===== src/rtl/mem_port_arbiter_pkg.sv =====
// Shared types and width codes for the memory port arbiter and its lane formatter.
package mem_port_pkg;

   typedef enum logic [1:0] {
      IDLE    = 2'd0,
      RD_WAIT = 2'd1,
      WRITE   = 2'd2,
      RESP    = 2'd3
   } state_t;

   localparam logic [2:0] F3_B  = 3'd0;
   localparam logic [2:0] F3_H  = 3'd1;
   localparam logic [2:0] F3_W  = 3'd2;
   localparam logic [2:0] F3_BU = 3'd4;
   localparam logic [2:0] F3_HU = 3'd5;

   typedef logic [7:0] byte_lane_t [0:3];

endpackage


===== src/rtl/mem_port_arbiter_lane_fmt.sv =====
// Combinational byte-lane formatter: load sign/zero extension and store byte merge.
module mem_lane_fmt
   import mem_port_pkg::*;
(
   input  logic [2:0]  funct3_i,
   input  logic [31:0] wdata_i,
   input  logic [7:0]  old_i    [0:3],
   output logic [31:0] load_o,
   output logic [7:0]  merged_o [0:3]
);

   always_comb begin
      load_o = '0;
      case (funct3_i)
         F3_B:    load_o = {{24{old_i[0][7]}}, old_i[0]};
         F3_H:    load_o = {{16{old_i[1][7]}}, old_i[1], old_i[0]};
         F3_W:    load_o = {old_i[3], old_i[2], old_i[1], old_i[0]};
         F3_BU:   load_o = {24'd0, old_i[0]};
         F3_HU:   load_o = {16'd0, old_i[1], old_i[0]};
         default: load_o = '0;
      endcase
   end

   // Lanes not covered by the store width keep the bytes read back from memory.
   always_comb begin
      merged_o[0] = wdata_i[7:0];
      merged_o[1] = (funct3_i == F3_H || funct3_i == F3_W) ? wdata_i[15:8] : old_i[1];
      merged_o[2] = (funct3_i == F3_W) ? wdata_i[23:16] : old_i[2];
      merged_o[3] = (funct3_i == F3_W) ? wdata_i[31:24] : old_i[3];
   end

endmodule


===== src/rtl/mem_port_arbiter.sv =====
// Arbitrates the shared byte-lane memory port between instruction fetch and load/store.
//   state   | meaning
//   IDLE    | no transaction; arbitrate if_req / d_req
//   RD_WAIT | down-count memory latency, then capture the read bytes
//   WRITE   | single-cycle write strobe with merged bytes
//   RESP    | ack the owner on the following edge, return to IDLE
module mem_port_arbiter
   import mem_port_pkg::*;
#(
   parameter int MEM_LAT    = 1,
   parameter int STARVE_MAX = 4
) (
   input  logic        clk,
   input  logic        rst_b,
   input  logic        if_req,
   input  logic [31:0] if_addr,
   output logic        if_ack,
   output logic [31:0] if_rdata,
   input  logic        d_req,
   input  logic        d_we,
   input  logic [2:0]  d_funct3,
   input  logic [31:0] d_addr,
   input  logic [31:0] d_wdata,
   output logic        d_ack,
   output logic [31:0] d_rdata,
   output logic [31:0] mem_addr,
   output logic        mem_write_en,
   output logic [7:0]  mem_data_in  [0:3],
   input  logic [7:0]  mem_data_out [0:3],
   output logic        busy,
   output logic        grant_d
);

   localparam int               SC_W      = (STARVE_MAX < 1) ? 1 : $clog2(STARVE_MAX + 1);
   localparam logic [SC_W-1:0]  STARVE_TC = SC_W'(STARVE_MAX);
   localparam logic [2:0]       LAT_LOAD  = 3'(MEM_LAT);

   state_t            state_q, state_d;
   logic [SC_W-1:0]   starve_q, starve_d;
   logic              owner_q, owner_d;
   logic [31:0]       addr_q, addr_d;
   logic              we_q, we_d;
   logic [2:0]        f3_q, f3_d;
   logic [31:0]       wdata_q, wdata_d;
   logic [2:0]        lat_q, lat_d;
   byte_lane_t        rbytes_q, rbytes_d;
   logic              if_ack_q, if_ack_d;
   logic              d_ack_q, d_ack_d;
   logic [31:0]       if_rdata_q, if_rdata_d;
   logic [31:0]       d_rdata_q, d_rdata_d;
   logic              mem_we_q, mem_we_d;
   byte_lane_t        mem_din_q, mem_din_d;
   logic              busy_q, busy_d;

   logic              grant_if, grant_dd, lat_tc, req_we;
   logic [2:0]        req_f3;
   logic [31:0]       load_val;
   logic [7:0]        merged [0:3];

   assign grant_if = if_req && (!d_req || starve_q == STARVE_TC);
   assign grant_dd = d_req && !grant_if;
   assign req_we   = grant_if ? 1'b0 : d_we;
   assign req_f3   = grant_if ? F3_W : d_funct3;
   assign lat_tc   = (lat_q == 3'd0);

   mem_lane_fmt u_fmt (
      .funct3_i (f3_d),
      .wdata_i  (wdata_d),
      .old_i    (rbytes_d),
      .load_o   (load_val),
      .merged_o (merged)
   );

   always_ff @(posedge clk) begin
      if (!rst_b) state_q <= IDLE;
      else        state_q <= state_d;
   end

   always_comb begin
      state_d = state_q;
      case (state_q)
         IDLE: begin
            if (grant_if || grant_dd) begin
               if (!req_we || req_f3 == F3_B || req_f3 == F3_H) state_d = RD_WAIT;
               else if (req_f3 == F3_W)                          state_d = WRITE;
               else                                              state_d = RESP;
            end
         end
         RD_WAIT: if (lat_tc) state_d = we_q ? WRITE : RESP;
         WRITE:   state_d = RESP;
         RESP:    state_d = IDLE;
         default: state_d = IDLE;
      endcase
   end

   // Request latching, starvation counter and latency timer.
   always_comb begin
      starve_d = starve_q;
      owner_d  = owner_q;
      addr_d   = addr_q;
      we_d     = we_q;
      f3_d     = f3_q;
      wdata_d  = wdata_q;
      lat_d    = lat_q;
      rbytes_d = rbytes_q;
      case (state_q)
         IDLE: begin
            if (grant_if || grant_dd) begin
               owner_d = grant_dd;
               addr_d  = grant_if ? if_addr : d_addr;
               we_d    = req_we;
               f3_d    = req_f3;
               wdata_d = d_wdata;
               lat_d   = LAT_LOAD;
               if (grant_if || !if_req)      starve_d = '0;
               else if (starve_q != STARVE_TC) starve_d = starve_q + 1'b1;
            end
         end
         RD_WAIT: begin
            if (lat_tc) rbytes_d = mem_data_out;
            else        lat_d    = lat_q - 3'd1;
         end
         default: ;
      endcase
   end

   always_comb begin
      if_ack_d   = 1'b0;
      d_ack_d    = 1'b0;
      if_rdata_d = if_rdata_q;
      d_rdata_d  = d_rdata_q;
      mem_din_d  = mem_din_q;
      if (state_q == RESP) begin
         if (owner_q) begin
            d_ack_d = 1'b1;
            if (!we_q) d_rdata_d = load_val;
         end else begin
            if_ack_d   = 1'b1;
            if_rdata_d = load_val;
         end
      end
      if (state_d == WRITE) mem_din_d = merged;
      mem_we_d = (state_d == WRITE);
      busy_d   = (state_d != IDLE);
   end

   always_ff @(posedge clk) begin
      if (!rst_b) begin
         starve_q   <= '0;
         owner_q    <= 1'b0;
         addr_q     <= '0;
         we_q       <= 1'b0;
         f3_q       <= '0;
         wdata_q    <= '0;
         lat_q      <= '0;
         rbytes_q   <= '{default: 8'd0};
         if_ack_q   <= 1'b0;
         d_ack_q    <= 1'b0;
         if_rdata_q <= '0;
         d_rdata_q  <= '0;
         mem_we_q   <= 1'b0;
         mem_din_q  <= '{default: 8'd0};
         busy_q     <= 1'b0;
      end else begin
         starve_q   <= starve_d;
         owner_q    <= owner_d;
         addr_q     <= addr_d;
         we_q       <= we_d;
         f3_q       <= f3_d;
         wdata_q    <= wdata_d;
         lat_q      <= lat_d;
         rbytes_q   <= rbytes_d;
         if_ack_q   <= if_ack_d;
         d_ack_q    <= d_ack_d;
         if_rdata_q <= if_rdata_d;
         d_rdata_q  <= d_rdata_d;
         mem_we_q   <= mem_we_d;
         mem_din_q  <= mem_din_d;
         busy_q     <= busy_d;
      end
   end

   assign if_ack       = if_ack_q;
   assign if_rdata     = if_rdata_q;
   assign d_ack        = d_ack_q;
   assign d_rdata      = d_rdata_q;
   assign mem_addr     = addr_q;
   assign mem_write_en = mem_we_q;
   assign mem_data_in  = mem_din_q;
   assign busy         = busy_q;
   assign grant_d      = owner_q;

endmodule


===== config.mk =====
export PLATFORM = ihp-sg13g2
export DESIGN_NAME = mem_port_arbiter
export DESIGN_NICKNAME = d
export VERILOG_FILES = /design/src/rtl/mem_port_arbiter_pkg.sv /design/src/rtl/mem_port_arbiter_lane_fmt.sv /design/src/rtl/mem_port_arbiter.sv
export SDC_FILE = /design/constraint.sdc
export NUM_CORES = 1
export LEC_CHECK = 0
export BUFFER_PORTS_ARGS = -buffer_cell sg13g2_buf_2
export CORE_UTILIZATION = 40
export CTS_CLUSTER_DIAMETER = 30
export DETAILED_ROUTE_END_ITERATION = 10
export GPL_TIMING_DRIVEN = 0
export SLEW_MARGIN = 40
export SYNTH_ARGS = -nofsm -noshare
export SYNTH_HDL_FRONTEND = slang
export SYNTH_SLANG_ARGS = --single-unit

===== constraint.sdc =====
create_clock -name clk -period 3.4 [get_ports clk]
set_input_delay 0.17 -clock clk [delete_from_list [all_inputs] [get_ports clk]]
set_output_delay 0.17 -clock clk [all_outputs]
set_load 0.02 [all_outputs]

Word-level counts from Yosys, hierarchy flattened
Cells that the tools add are included.
- logic and storage cells: 91
- register bits after elaboration: 209
- output and inout bits: 133
- muxes and demuxes: 26
- $add $sub $neg: 2
- equality and inequality tests: 14
- bitwise operators: 2
- reductions and logical operators: 25
- operator list (operator ; number):
    2-to-1 mux 32 bit ; 5
    case mux 32 bit (5 select lines) ; 1
    2-to-1 mux 8 bit ; 3
    2-to-1 mux 3 bit ; 7
    equality test 3 bit, second input constant ; 3
    zero test 3 bit ; 3
    AND reduction 3 bit ; 3
    case mux 2 bit (4 select lines) ; 1
    equality test 2 bit, second input constant ; 3
    equality test 3 x 1 -> 1 bit, second input constant ; 2
    equality test 3 x 2 -> 1 bit, second input constant ; 2
    logical OR 1 bit ; 6
    2-to-1 mux 2 bit ; 3
    case mux 3 bit (2 select lines) ; 1
    AND reduction 2 bit ; 3
    nonzero test 2 bit ; 3
    2-to-1 mux 1 bit ; 5
    zero test 1 bit ; 4
    inequality test 2 bit, second input constant ; 2
    adder 3 x 1 -> 3 bit, second input constant ; 1
    inequality test 3 bit, second input constant ; 1
    subtractor 3 x 1 -> 3 bit, second input constant ; 1
    equality test 2 x 1 -> 1 bit, second input constant ; 1
    logical AND 1 bit ; 2
    2 further kinds ; 3

Longest topological paths before layout
Gate-level depths: netlist of run 1.
- word-level depth: 11
- gate-level depth with buffers: 12
- depth with buffers taken out: 7

Hierarchy
From an unflattened synthesis of run 1, not the netlist that was laid out.
- cells, all modules: 1122
- area, all modules: 19513.8 um^2
- by module, submodules not included (module ; area an instance (um^2) ; times used ; seq. area each (um^2) ; cells an instance):
    mem_port_arbiter ; 18002.4 ; 1 ; 10238.7 ; 989
    mem_lane_fmt ; 1511.4 ; 1 ; 0.0 ; 133

Worst setup path before layout of run 1
No wires, ideal clock.
- kind: reg2reg
- from: register state_q[0]
- to: register d_rdata_q[22] (netlist: d_rdata[22])
- period minus slack after synthesis: 1.359 ns
- cell stages (with the launch flop): 11
- library setup time: 0.123 ns
- required time: 3.277 ns
- arrival: 1.236 ns
- slack: 2.041 ns
- buffers on the path: 3
- cell sequence: dfrbpq_1 > buf_8 > nor2_2 > nand3_1 > o21ai_1 > buf_1 > mux2_1 > and3_2 > nor2_2 > buf_2 > a21oi_1
- longest elaborated chain between the ends: 4
- elaborated cells on any way between the ends: 12
- RTL lines (item ; line ; RTL):
    start, declared ; mem_port_arbiter.sv:38 ; state_t state_q, state_d;
    start signal, assigned ; mem_port_arbiter.sv:76 ; else state_q <= state_d;
    zero test 2 bit ; mem_port_arbiter.sv:106 ; case (state_q)
    2-to-1 mux 3 bit ; mem_port_arbiter.sv:106 ;
    equality test 3 bit (tied with other cells) ; mem_port_arbiter_lane_fmt.sv:14 ; case (funct3_i)
    case mux 32 bit (5 select lines) ; mem_port_arbiter_lane_fmt.sv:14 ;
    end signal, assigned ; mem_port_arbiter.sv:176 ; d_rdata_q <= d_rdata_d;
    end, declared ; mem_port_arbiter.sv:50 ; logic [31:0] d_rdata_q, d_rdata_d;
Parallel ways exist; a longest one is shown, timed or not.
A chain may end at the register's enable or synchronous reset.

Final worst setup path of run 1
- from: register state_q[0]
- to: register addr_q[10] (netlist: mem_addr[10])
- longest elaborated chain between the ends: 2
- RTL lines (item ; line ; RTL):
    zero test 2 bit ; mem_port_arbiter.sv:106 ;
    AND reduction 2 bit (no source line) ; - ;
    end signal, assigned ; mem_port_arbiter.sv:167 ; addr_q <= addr_d;
    end, declared ; mem_port_arbiter.sv:41 ; logic [31:0] addr_q, addr_d;
No other way between the ends.

==> summary.txt, run 1 <==
STA
  • Min Tclk post-route: 2.06 ns
  • Max transition margin: between 80% and 90%
  • RSZ-0062 raised after global routing: false
  • Fmax: slightly below 500 MHz
  • Setup tns final: 0 ns
  • Pins over their fanout limit: 1
  • Setup Skew: 0.00838 ns
  • Final Hold Fails: 0
  • Final Cycle Share: 60.5%
  • Final setup violation count: 0
  • Slew @ Worst Pin: roughly 0.37 ns
  • Max-slew violations: 0

Place
  • Final GP Congestion: between 0.5 and 0.6
  • Port Buffers: 266
  • Dpl cells: ~1500
  • Dpl cell area: 22100 µm²
  • Hpwl dp: about 37000 µm

Floorplan
  • Die width: 245 µm
  • Initial core utilization: 40.6%
  • Die Y: between 200 and 250 µm
  • Die ar.: 60200 µm²
  • # IOs: 269
  • # Taps: 0
  • Row cnt: 55
  • Core area: ~44000 µm²

Clocking
  • Post-CTS Resized: 0
  • Htree depth: 4
  • Skew-Pair Late Insertion Delay: about 0.4 ns
  • Total CTS buffers: 84
  • Clk root buf: buf_8
  • TritonCTS clock tree: built
  • # Post-CTS Setup Buffers: 0
  • Deepest clock path buffer count: 3
  • Clock Pin Slew Worst Setup and Hold Paths: roughly 0.020 ns
  • CTS Sinks: approximately 210

Critical path
  • Critical path type: flop to flop
  • Required @ worst endpoint: ~3.6 ns
  • Cell depth of the worst setup path: 13
  • Worst Reg2Reg Path Length in Cells: 13
  • Cell family with most CP delay: buffers and inverters
  • R2R Setup Slk: 1.34 ns
  • CP cell instances: buf_8 > or2_1 > buf_2 > nor2_1 > buf_2 > buf_2 > buf_1 > buf_2 > buf_1 > buf_2 > buf_1 > nor2_1 > nor3_1
  • CP Max Fanout: 8
  • CP peak stage delay: 0.22 ns
  • CP bufs+invs: 9
  • Startpoint Class: flop
  • Critical Path AT: 2.30 ns
  • Slowest CP cell: buf_1
  • Worst setup EP type: flop
  • Most used cell, CP: buf_2

Synth
  • Seq/Total Area, Yosys: between 50 and 60%
  • Syn Inst Count: about 960
  • Yosys top cell area share: about 58%
  • XOR/XNOR Fraction of Synth Area: less than 1%
  • Syn Std Cell Area: between 15000 and 20000 µm²
  • Compound-gate portion of the synthesized area: under 10%
  • Simple-Gate Fraction of Synth Area: approximately 18%
  • Commonest cells post-synth: 209 x dfrbpq_1, 105 x a21oi_1, 105 x mux2_1
  • Synth area leaders: dfrbpq_1 58%, mux2_1 11%, a21oi_1 5.4%
  • Top-count cell post-synth: dfrbpq_1
  • Synth area leader: dfrbpq_1
  • Avg Inst Size Synth: around 18 µm²
  • Unique masters post-synth: 34
  • Largest family of logic cells by synthesized area: simple AND/OR/NAND/NOR gates
  • Top FF cell, synth: dfrbpq_1
  • Synth warn: 1
  • Register bit total from synthesis: 209
  • Post-synthesis mux area share: approximately 11%

Detailed routing
  • Wire per inst: roughly 28 µm
  • DRC Markers: 0
  • ANT nets after route: 0
  • Drt first pass iters: 5
  • Post-Route WL: 46500 µm
  • Drt first-iter violations: between 400 and 500
  • Avg Vias per Cell: a little over 5
  • Via count: between 8000 and 9000

Global routing
  • All-Layer GR Usage: around a tenth
  • Vias in the first global route: roughly 9000
  • Initial antenna violation count: 0
  • Largest net degree at the start of global routing: 17
  • First-pass GRT wire length: roughly 70000 µm
  • Grt total ovfl: 0

Hold path
  • Hold Path Class: primary input to flop
  • Hold Crit Depth: 3

Run
  • Max Cap Viol: 0

Run status
  • Outcome: finished, violations left
  • Violated checks: max-fanout violations

Power and ir drop
  • Worst vdd ir: between 0.007 and 0.008 V
  • Total power: roughly 11 mW
  • Leak: ~1300 nW
  • Power density over the cells: approximately 400 nW/µm²

Cells and area
  • Total inserted antenna cells: 0
  • Net total in the final layout: around 1700
  • Finished Layout Cells: approximately 1700
  • Fillers: 2210
  • Finished Cell Area: 27000 µm²
  • Syn-to-layout area delta: 52.5%
  • Layout cell share with drive strength beyond 1: approximately a quarter
## cells in the final DEF, fill, tap and decap left out, types with 2 or more instances in the layout
master / Yosys / routed
a21o_1: 4 / 4
a21oi_1: 105 / 105
a221oi_1: 2 / 2
a22oi_1: 3 / 3
and2_1: 70 / 70
and3_1: 2 / 2
buf_1: 51 / 114
buf_16: 0 / 96
buf_2: 19 / 285
buf_4: 3 / 3
buf_8: 2 / 9
dfrbpq_1: 209 / 209
dlygate4sd3_1: 0 / 10
inv_1: 7 / 34
inv_2: 0 / 12
mux2_1: 105 / 105
nand2_1: 104 / 104
nand2_2: 2 / 2
nand2b_1: 3 / 3
nand3_1: 19 / 19
nand3b_1: 2 / 2
nand4_1: 11 / 11
nor2_1: 98 / 98
nor2_2: 7 / 7
nor2b_1: 4 / 4
nor3_1: 44 / 44
o21ai_1: 73 / 73
or2_1: 5 / 5
tiehi: 1 / 209
## per-layer routing
metal / track usage (%) / vias up / routed length (µm)
Metal5: 0 / - / 0
Metal4: 0.0934 / 0 / 962
Metal3: 15.8 / 161 / 20200
Metal2: 25.8 / 3813 / 25400
Metal1: - / 4571 / -
## tightest hold or removal path, stage by stage
cell	delay, ns
buf_2	0.06
mux2_1	0.12
and2_1	0.08
## state kept, by name, summed over array words and instances, names as in the netlist, 32 cells and up
register	cells
mem_addr	32
rbytes_q	32
mem_data_in	32
d_rdata	32
wdata_q	32
if_rdata	32
## report_power, final
group	switching [mW]	internal (mW)
registers	0.0770	3.71
clock network	1.34	4.27
logic	0.793	0.576
total	2.21	8.56
## area by class of cell
class | instances | area (µm²) | area share, %
Inverter | 7 | 38.1 | 0.141
Clock inverter | 39 | 234 | 0.867
Multi-Input combinational cell | 671 | 6800 | 25.2
Sequential cell | 209 | 10200 | 37.9
Buffer | 75 | 633 | 2.34
Timing Repair Buffer | 339 | 3030 | 11.2
Tie cell | 209 | 1520 | 5.62
Clock buffer | 103 | 4520 | 16.7
## path summary, 6_finish.rpt
kind                                     from                          end
setup / recovery        state_q[0]$_SDFF_PN0_    mem_addr[10]$_SDFFE_PN0P_
hold / removal                     d_wdata[4]        wdata_q[4]$_SDFF_PN0_
setup reg to reg        state_q[0]$_SDFF_PN0_    mem_addr[10]$_SDFFE_PN0P_
hold reg to reg   mem_data_in[0]$_SDFFE_PN0P_  mem_data_in[0]$_SDFFE_PN0P_
## logic make-up after synthesis
kind of cell,after synthesis
and+or+nand+nor,376
DFF,209
AOI/OAI and AO/OA,188
muxes,105
buffers and inverters,82
xor gates and xnor gates,2
other,1
## per-stage QoR
step	hold slack (ns)	worst slack, ns	utilization (%)
2_1_floorplan	0.279	2.04	-
3_3_place_gp	0.282	1.69	49.6
3_5_place_dp	0.286	1.31	50.6
4_1_cts	0.0330	1.30	61.9
5_1_grt	0.0349	1.09	61.9
6_report	0.0622	1.34	61.9
## repair_timing
item | CTS | global route
hold buffers | 10 | 0
setup endpoints to repair | 0 | 0
endpoints found under the hold margin | 9 | 0
Note: power is estimated with default switching activity, not from simulation.
==> inputs of run 2 (changes only) <==
Settings changed: PLACE_DENSITY set to 0.66.
Clock period 3.4 ns to 1.8 ns, I/O delays scaled along.
==> run 2 against run 1 <==
  * The flow still finishes with violations (max-fanout violations)
  * Via count rose by 8.8%
  * Sequential cell count unchanged
  * Register-to-register slack got worse by 1.3 ns
  * Design area up 6.3%
  * Power is 93% higher
  * Non-clock buffer count is 95 higher
  * Clock-buffer cell count grew 1
  * Critical path type unchanged
==> summary.txt, run 2 (synthesis gave the netlist of run 1 again) <==
STA
  • Fmax: 586 MHz (was 486 MHz)
  • Min Tclk post-route: 1.71 ns (was 2.06 ns)
  • Max-slew violations: 0 (unchanged)
  • Final setup violation count: 0 (unchanged)
  • Final Cycle Share: 94.8% (was 60.5%)
  • Slew @ Worst Pin: 0.303 ns (was 0.366 ns)
  • Final Hold Fails: 0 (unchanged)
  • Pins over their fanout limit: 1 (unchanged)
  • Max transition margin: 87.9% (was 85.4%)
  • Setup Skew: 0.00734 ns (was 0.00838 ns)

Detailed routing
  • Metal4 WL: 1610 µm (was 962 µm)
  • Highest Signal Layer: Metal5 (was Metal4)
  • Drt first pass iters: 5 (unchanged)
  • ANT nets after route: 0 (unchanged)
  • Via count: 9300 (was 8545)
  • Metal2 WL: 27900 µm (was 25400 µm)
  • Metal3 WL post-DR: 21500 µm (was 20200 µm)
  • Avg Vias per Cell: 5.33 (was 5.17)
  • Wire per inst: 29.2 µm (was 28.2 µm)
  • Post-Route WL: 51000 µm (was 46500 µm)
  • Drt first-iter violations: 457 (was 427)
  • DRC Markers: 0 (unchanged)

Critical path
  • CP cell instances: buf_4 > nor2_2 > a21o_1 > buf_4 > buf_2 > buf_4 > mux2_1 > dlygate4sd3_1 > nor2_1 > nor3_2 (was buf_8 > or2_1 > buf_2 > nor2_1 > buf_2 > buf_2 > buf_1 > buf_2 > buf_1 > buf_2 > buf_1 > nor2_1 > nor3_1)
  • Critical path type: flop to flop (unchanged)
  • CP peak stage delay: 0.38 ns (was 0.22 ns)
  • Most used cell, CP: buf_4 (was buf_2)
  • CP bufs+invs: 5 (was 9)
  • Cell family with most CP delay: buffers and inverters (unchanged)
  • Startpoint Class: flop (unchanged)
  • Slowest CP cell: dlygate4sd3_1 (was buf_1)
  • Worst setup EP type: flop (unchanged)
  • Required @ worst endpoint: 2.06 ns (was 3.64 ns)
  • Critical Path AT: 1.97 ns (was 2.30 ns)
  • CP Max Fanout: 8 (unchanged)

Global routing
  • Largest net degree at the start of global routing: 17 (unchanged)
  • Grt total ovfl: 0 (unchanged)
  • All-Layer GR Usage: 10.9% (was 10.2%)
  • Initial antenna violation count: 0 (unchanged)
  • Vias in the first global route: 9692 (was 9040)
  • First-pass GRT wire length: 74500 µm (was 69400 µm)

Clocking
  • Skew-Pair Late Insertion Delay: 0.39 ns (was 0.40 ns)
  • Clk root buf: buf_8 (unchanged)
  • Deepest clock path buffer count: 3 (unchanged)
  • TritonCTS clock tree: built (unchanged)
  • CTS Sinks: 209 (unchanged)
  • Htree depth: 4 (unchanged)
  • Clock Pin Slew Worst Setup and Hold Paths: 0.02 ns (about the same)
  • Total CTS buffers: 88 (was 84)

Run status
  • Outcome: finished, violations left (unchanged)
  • Violated checks: max-fanout violations (unchanged)

Floorplan
  • Die width: 245 µm (unchanged)
  • Row cnt: 55 (unchanged)
  • Die Y: 245 µm (unchanged)
  • Die ar.: 60200 µm² (unchanged)
  • # IOs: 269 (unchanged)
  • # Taps: 0 (unchanged)
  • Initial core utilization: 40.6% (unchanged)
  • Core area: 43600 µm² (unchanged)

Cells and area
  • Net total in the final layout: 1831 (was 1732)
  • Commonest non-fill, non-tap cell in the layout: buf_2 (unchanged)
  • Syn-to-layout area delta: 62.1% (was 52.5%)
  • Total inserted antenna cells: 0 (unchanged)
  • Finished Core Util: 65.9% (was 61.9%)
  • Layout cell share with drive strength beyond 1: 26.1% (was 25.4%)
  • Commonest cells after routing, fill and taps aside: 290 x buf_2, 209 x dfrbpq_1, 209 x tiehi, 105 x mux2_1, 104 x a21oi_1 (was 285 x buf_2, 209 x dfrbpq_1, 209 x tiehi, 114 x buf_1)
  • Fillers: 2056 (was 2210)

Hold path
  • Hold Path Class: primary input to flop (unchanged)

Power and ir drop
  • Power density over the cells: 722 nW/µm² (was 398 nW/µm²)
  • Leak: 1210 nW (was 1260 nW)
  • Worst vdd ir: 0.00959 V (was 0.00785 V)
  • Total power: 20.7 mW (was 10.8 mW)

Place
  • Final GP Congestion: 0.575 (was 0.565)
  • Hpwl dp: 36800 µm (was 36600 µm)
  • Port Buffers: 266 (unchanged)

Run
  • Max Cap Viol: 0 (unchanged)
run 2: changes by cell type in the layout (fill, tap and decap cells not counted), sizes merged:
cell	change
dlygate4sd3	+85
buf	+11
inv	-4
run 2: metal layers:
metal	GRT usage, %	vias to the layer above
Metal1	-	4773
Metal2	28.0	4286
Metal3	16.6	239
Metal4	0.366	2
Metal5	0	-
run 2: repair_timing:
item | CTS | global route
cloned | 0 | 0
gates resized for setup | 14 | 40
setup buffers | 6 | 5
endpoints found under the setup margin | 75 | 78
endpoints found under the hold margin | 71 | 1
hold buffers | 94 | 1
pin swaps | 3 | 3
run 2: worst register-to-register path, stage by stage, from the launching register on:
cell and delay (ns):
dfrbpq_1 0.17, buf_4 0.08, nor2_2 0.10, a21o_1 0.15, buf_4 0.13, buf_2 0.11
buf_4 0.14, mux2_1 0.17, dlygate4sd3_1 0.38, nor2_1 0.09, nor3_2 0.06
run 2: cell type report:
cell class | instances | area [µm²] | share of cell area [%]
repair buffers | 435 | 4670 | 16.3
multi-input cells | 671 | 6830 | 23.8
plain buffers | 74 | 657 | 2.29
clock inverters | 35 | 223 | 0.777
tie cells | 209 | 1520 | 5.28
inverters | 7 | 39.9 | 0.139
clock buffers | 104 | 4540 | 15.8
flip-flops and latches | 209 | 10200 | 35.6
run 2: where the power goes:
group | total (mW) | switching, mW | internal (mW)
clock | 10.7 | 2.56 | 8.10
sequential | 7.17 | 0.154 | 7.01
combinational | 2.90 | 1.58 | 1.32
total | 20.7 | 4.30 | 16.4
run 2: metrics by stage:
step	setup slack [ns]	std cells	cell area (µm²)	TNS (ns)	hold WS, ns
floorplan	0.441	1171	19200	0	0.206
global placement	0.100	1437	21600	0	0.282
detailed placement	-0.396	1500	22100	-12.91	0.288
CTS	0.000899	1739	28500	0	0.00116
global route	-0.00810	1744	28700	-0.0205	0.00382
finish	0.0928	1744	28700	0	0.0285
run 2: final timing paths:
check,slack (ns),start,endpoint,depth (start not counted)
worst max-delay path,0.09,starve_q[0]$_SDFFE_PN0P_,mem_addr[13]$_SDFFE_PN0P_,10
worst min-delay path,0.03,d_wdata[21],wdata_q[21]$_SDFF_PN0_,3
worst max register to register,0.09,starve_q[0]$_SDFFE_PN0P_,mem_addr[13]$_SDFFE_PN0P_,10
worst min register to register,0.29,d_rdata[2]$_SDFFE_PN0P_,d_rdata[2]$_SDFFE_PN0P_,2
==> inputs of run 3 (changes only) <==
Settings changed: CORE_MARGIN set to 30.
==> run 3 against run 2 <==
  * The flow still finishes with violations (max-fanout violations)
  * Core utilization shrank 0.41 points
  * Sequential power about the same
  * Combinational power is essentially flat
  * Global-route usage is 1.5 points lower
  * Clock power barely moved
  * Cell count about the same
  * Clock-buffer cell count is 4 lower
  * Critical path type unchanged
==> summary.txt, run 3 (synthesis gave the netlist of run 1 again) <==
Run status
  • Outcome: finished, violations left (unchanged)
  • Violated checks: max-fanout violations (unchanged)

Global routing
  • First-pass GRT wire length: 75700 µm (was 74500 µm)
  • Initial antenna violation count: 0 (unchanged)
  • Largest net degree at the start of global routing: 17 (unchanged)
  • Grt total ovfl: 0 (unchanged)
  • Vias in the first global route: 9617 (was 9692)
  • All-Layer GR Usage: 9.37% (was 10.9%)

Floorplan
  • Initial core utilization: 40.6% (unchanged)
  • Die ar.: 73100 µm² (was 60200 µm²)
  • # IOs: 269 (unchanged)
  • Row cnt: 55 (unchanged)
  • Core area: 43600 µm² (unchanged)
  • # Taps: 0 (unchanged)
  • Die width: 270 µm (was 245 µm)
  • Die Y: 270 µm (was 245 µm)

Run
  • Max Cap Viol: 0 (unchanged)

Power and ir drop
  • NetSw: 4.26 mW (was 4.30 mW)
  • Logic pwr share: 14.1% (was 14.0%)
  • Cell-internal power: 16.3 mW (was 16.4 mW)
  • Sw frac: 20.8% (was 20.7%)
  • Worst vdd ir: 0.0122 V (was 0.00959 V)
  • Power density over the cells: 719 nW/µm² (was 722 nW/µm²)
  • Clock Power Share: 51.0% (was 51.4%)
  • Sequential Power Share: 34.9% (was 34.6%)
  • Leak: 1210 nW (about the same)

Place
  • Hpwl dp: 40400 µm (was 36800 µm)
  • Port Buffers: 266 (unchanged)
  • Dpl cells: 1499 (was 1500)
  • Final GP Congestion: 0.599 (was 0.575)

Detailed routing
  • Via count: 9251 (was 9300)
  • ANT nets after route: 0 (unchanged)
  • Post-Route WL: 53300 µm (was 51000 µm)
  • Avg Vias per Cell: 5.31 (was 5.33)
  • Drt first pass iters: 5 (unchanged)
  • Drt first-iter violations: 476 (was 457)
  • Wire per inst: 30.6 µm (was 29.2 µm)
  • DRC Markers: 0 (unchanged)

Cells and area
  • Fillers: 2054 (was 2056)
  • Syn-to-layout area delta: 61.1% (was 62.1%)
  • Net total in the final layout: 1827 (was 1831)
  • Finished Layout Cells: 1743 (was 1744)
  • Commonest cells after routing, fill and taps aside: 301 x buf_2, 209 x dfrbpq_1, 209 x tiehi, 105 x mux2_1, 105 x a21oi_1 (was 290 x buf_2, 209 x dfrbpq_1, 209 x tiehi, 105 x mux2_1, 104 x a21oi_1)
  • Commonest non-fill, non-tap cell in the layout: buf_2 (unchanged)
  • Layout cell share with drive strength beyond 1: 25.8% (was 26.1%)
  • Total inserted antenna cells: 0 (unchanged)
  • Finished Core Util: 65.5% (was 65.9%)

STA
  • Final Hold Fails: 0 (unchanged)
  • Final setup violation count: 0 (unchanged)
  • Pins over their fanout limit: 1 (unchanged)
  • Setup Skew: 0.0103 ns (was 0.00734 ns)
  • Hold WS: 0.0206 ns (was 0.0285 ns)
  • Max-slew violations: 0 (unchanged)
  • Setup tns final: 0 ns (unchanged)
  • Slew @ Worst Pin: 0.346 ns (was 0.303 ns)
  • Min Tclk post-route: 1.72 ns (was 1.71 ns)
  • Fmax: 581 MHz (was 586 MHz)
  • Final Cycle Share: 95.7% (was 94.8%)
  • Max transition margin: 86.2% (was 87.9%)

Critical path
  • CP bufs+invs: 5 (unchanged)
  • Most used cell, CP: buf_4 (unchanged)
  • Slowest CP cell: dlygate4sd3_1 (unchanged)
  • CP cell instances: buf_4 > nor2_2 > a21o_1 > buf_4 > buf_1 > buf_2 > mux2_1 > dlygate4sd3_1 > nor2_1 > nor3_1 (was buf_4 > nor2_2 > a21o_1 > buf_4 > buf_2 > buf_4 > mux2_1 > dlygate4sd3_1 > nor2_1 > nor3_2)
  • Critical Path AT: 1.99 ns (was 1.97 ns)
  • CP peak stage delay: 0.39 ns (was 0.38 ns)
  • Cell family with most CP delay: buffers and inverters (unchanged)
  • Startpoint Class: flop (unchanged)
  • Worst setup EP type: flop (unchanged)
  • Required @ worst endpoint: 2.07 ns (was 2.06 ns)
  • CP Max Fanout: 8 (unchanged)
  • Critical path type: flop to flop (unchanged)

Clocking
  • Htree depth: 4 (unchanged)
  • Total CTS buffers: 84 (was 88)
  • Deepest clock path buffer count: 3 (unchanged)
  • CTS Sinks: 209 (unchanged)
  • TritonCTS clock tree: built (unchanged)
  • Clock Pin Slew Worst Setup and Hold Paths: 0.02 ns (about the same)
  • Clk root buf: buf_8 (unchanged)
  • Skew-Pair Late Insertion Delay: 0.40 ns (was 0.39 ns)

Hold path
  • Hold Path Class: primary input to flop (unchanged)
## run 3: final cells by class
class                      instances  area [µm²]  area share (%)
buffer                            74         640            2.24
clock buffer                     100        4450            15.6
clock inverter                    38         236           0.826
inverter                           7        39.9           0.140
multi-input combinational        671        6800            23.8
sequential                       209       10200            35.9
tie                              209        1520            5.31
timing repair buffer             435        4620            16.2
## run 3: power by group through the flow
stage	clock, mW	combinational (mW)	sequential (mW)
floorplan	0	1.45	7.35
global placement	0	2.47	7.18
detailed placement	0	2.58	7.20
CTS	10.5	2.81	7.16
global route	10.8	3.15	7.19
finish	10.5	2.88	7.16
## run 3: stage by stage
stage / cell area, µm² / power, mW / setup slack, ns
6_report: 28500 / 20.5 / 0.0781
5_1_grt: 28500 / 21.1 / -0.0117
4_1_cts: 28300 / 20.5 / 0.0179
2_1_floorplan: 19200 / 8.80 / 0.441
3_5_place_dp: 22100 / 9.78 / -0.268
3_3_place_gp: 21600 / 9.65 / 0.112
## run 3: path summary, 6_finish.rpt
path | start | end | slack (ns) | depth (start not counted)
setup / recovery | starve_q[0]$_SDFFE_PN0P_ | mem_addr[2]$_SDFFE_PN0P_ | 0.08 | 10
hold / removal | mem_data_out[30] | rbytes_q[30]$_SDFF_PN0_ | 0.02 | 3
setup reg to reg | starve_q[0]$_SDFFE_PN0P_ | mem_addr[2]$_SDFFE_PN0P_ | 0.08 | 10
hold reg to reg | mem_data_in[15]$_SDFFE_PN0P_ | mem_data_in[15]$_SDFFE_PN0P_ | 0.29 | 2
## run 3: metal layers
layer | vias up | GRT usage (%) | share of wire [%] | wire, µm
Metal1 | 4760 | - | - | -
Metal2 | 4275 | 23.4 | 53 | 28400
Metal3 | 214 | 14.7 | 44 | 23300
Metal4 | 2 | 0.236 | 2.8 | 1510
Metal5 | - | 0 | 0.024 | 13
## run 3: worst reg2reg max path, delay by kind of cell, from the launching register on
kind            cells  stage delay, ns
flops               1            0.16
compound gates      1            0.13
simple gates        3            0.20
mux                 1            0.20
buf+inv             5            0.89
## run 3: timing repair
item                                    4_1_cts  5_1_grt
hold buffers                                 90        5
pin swaps                                     4        4
gates resized for setup                      12       28
endpoints found under the setup margin       77       99
endpoints found under the hold margin        66        4
setup buffers                                 8        3
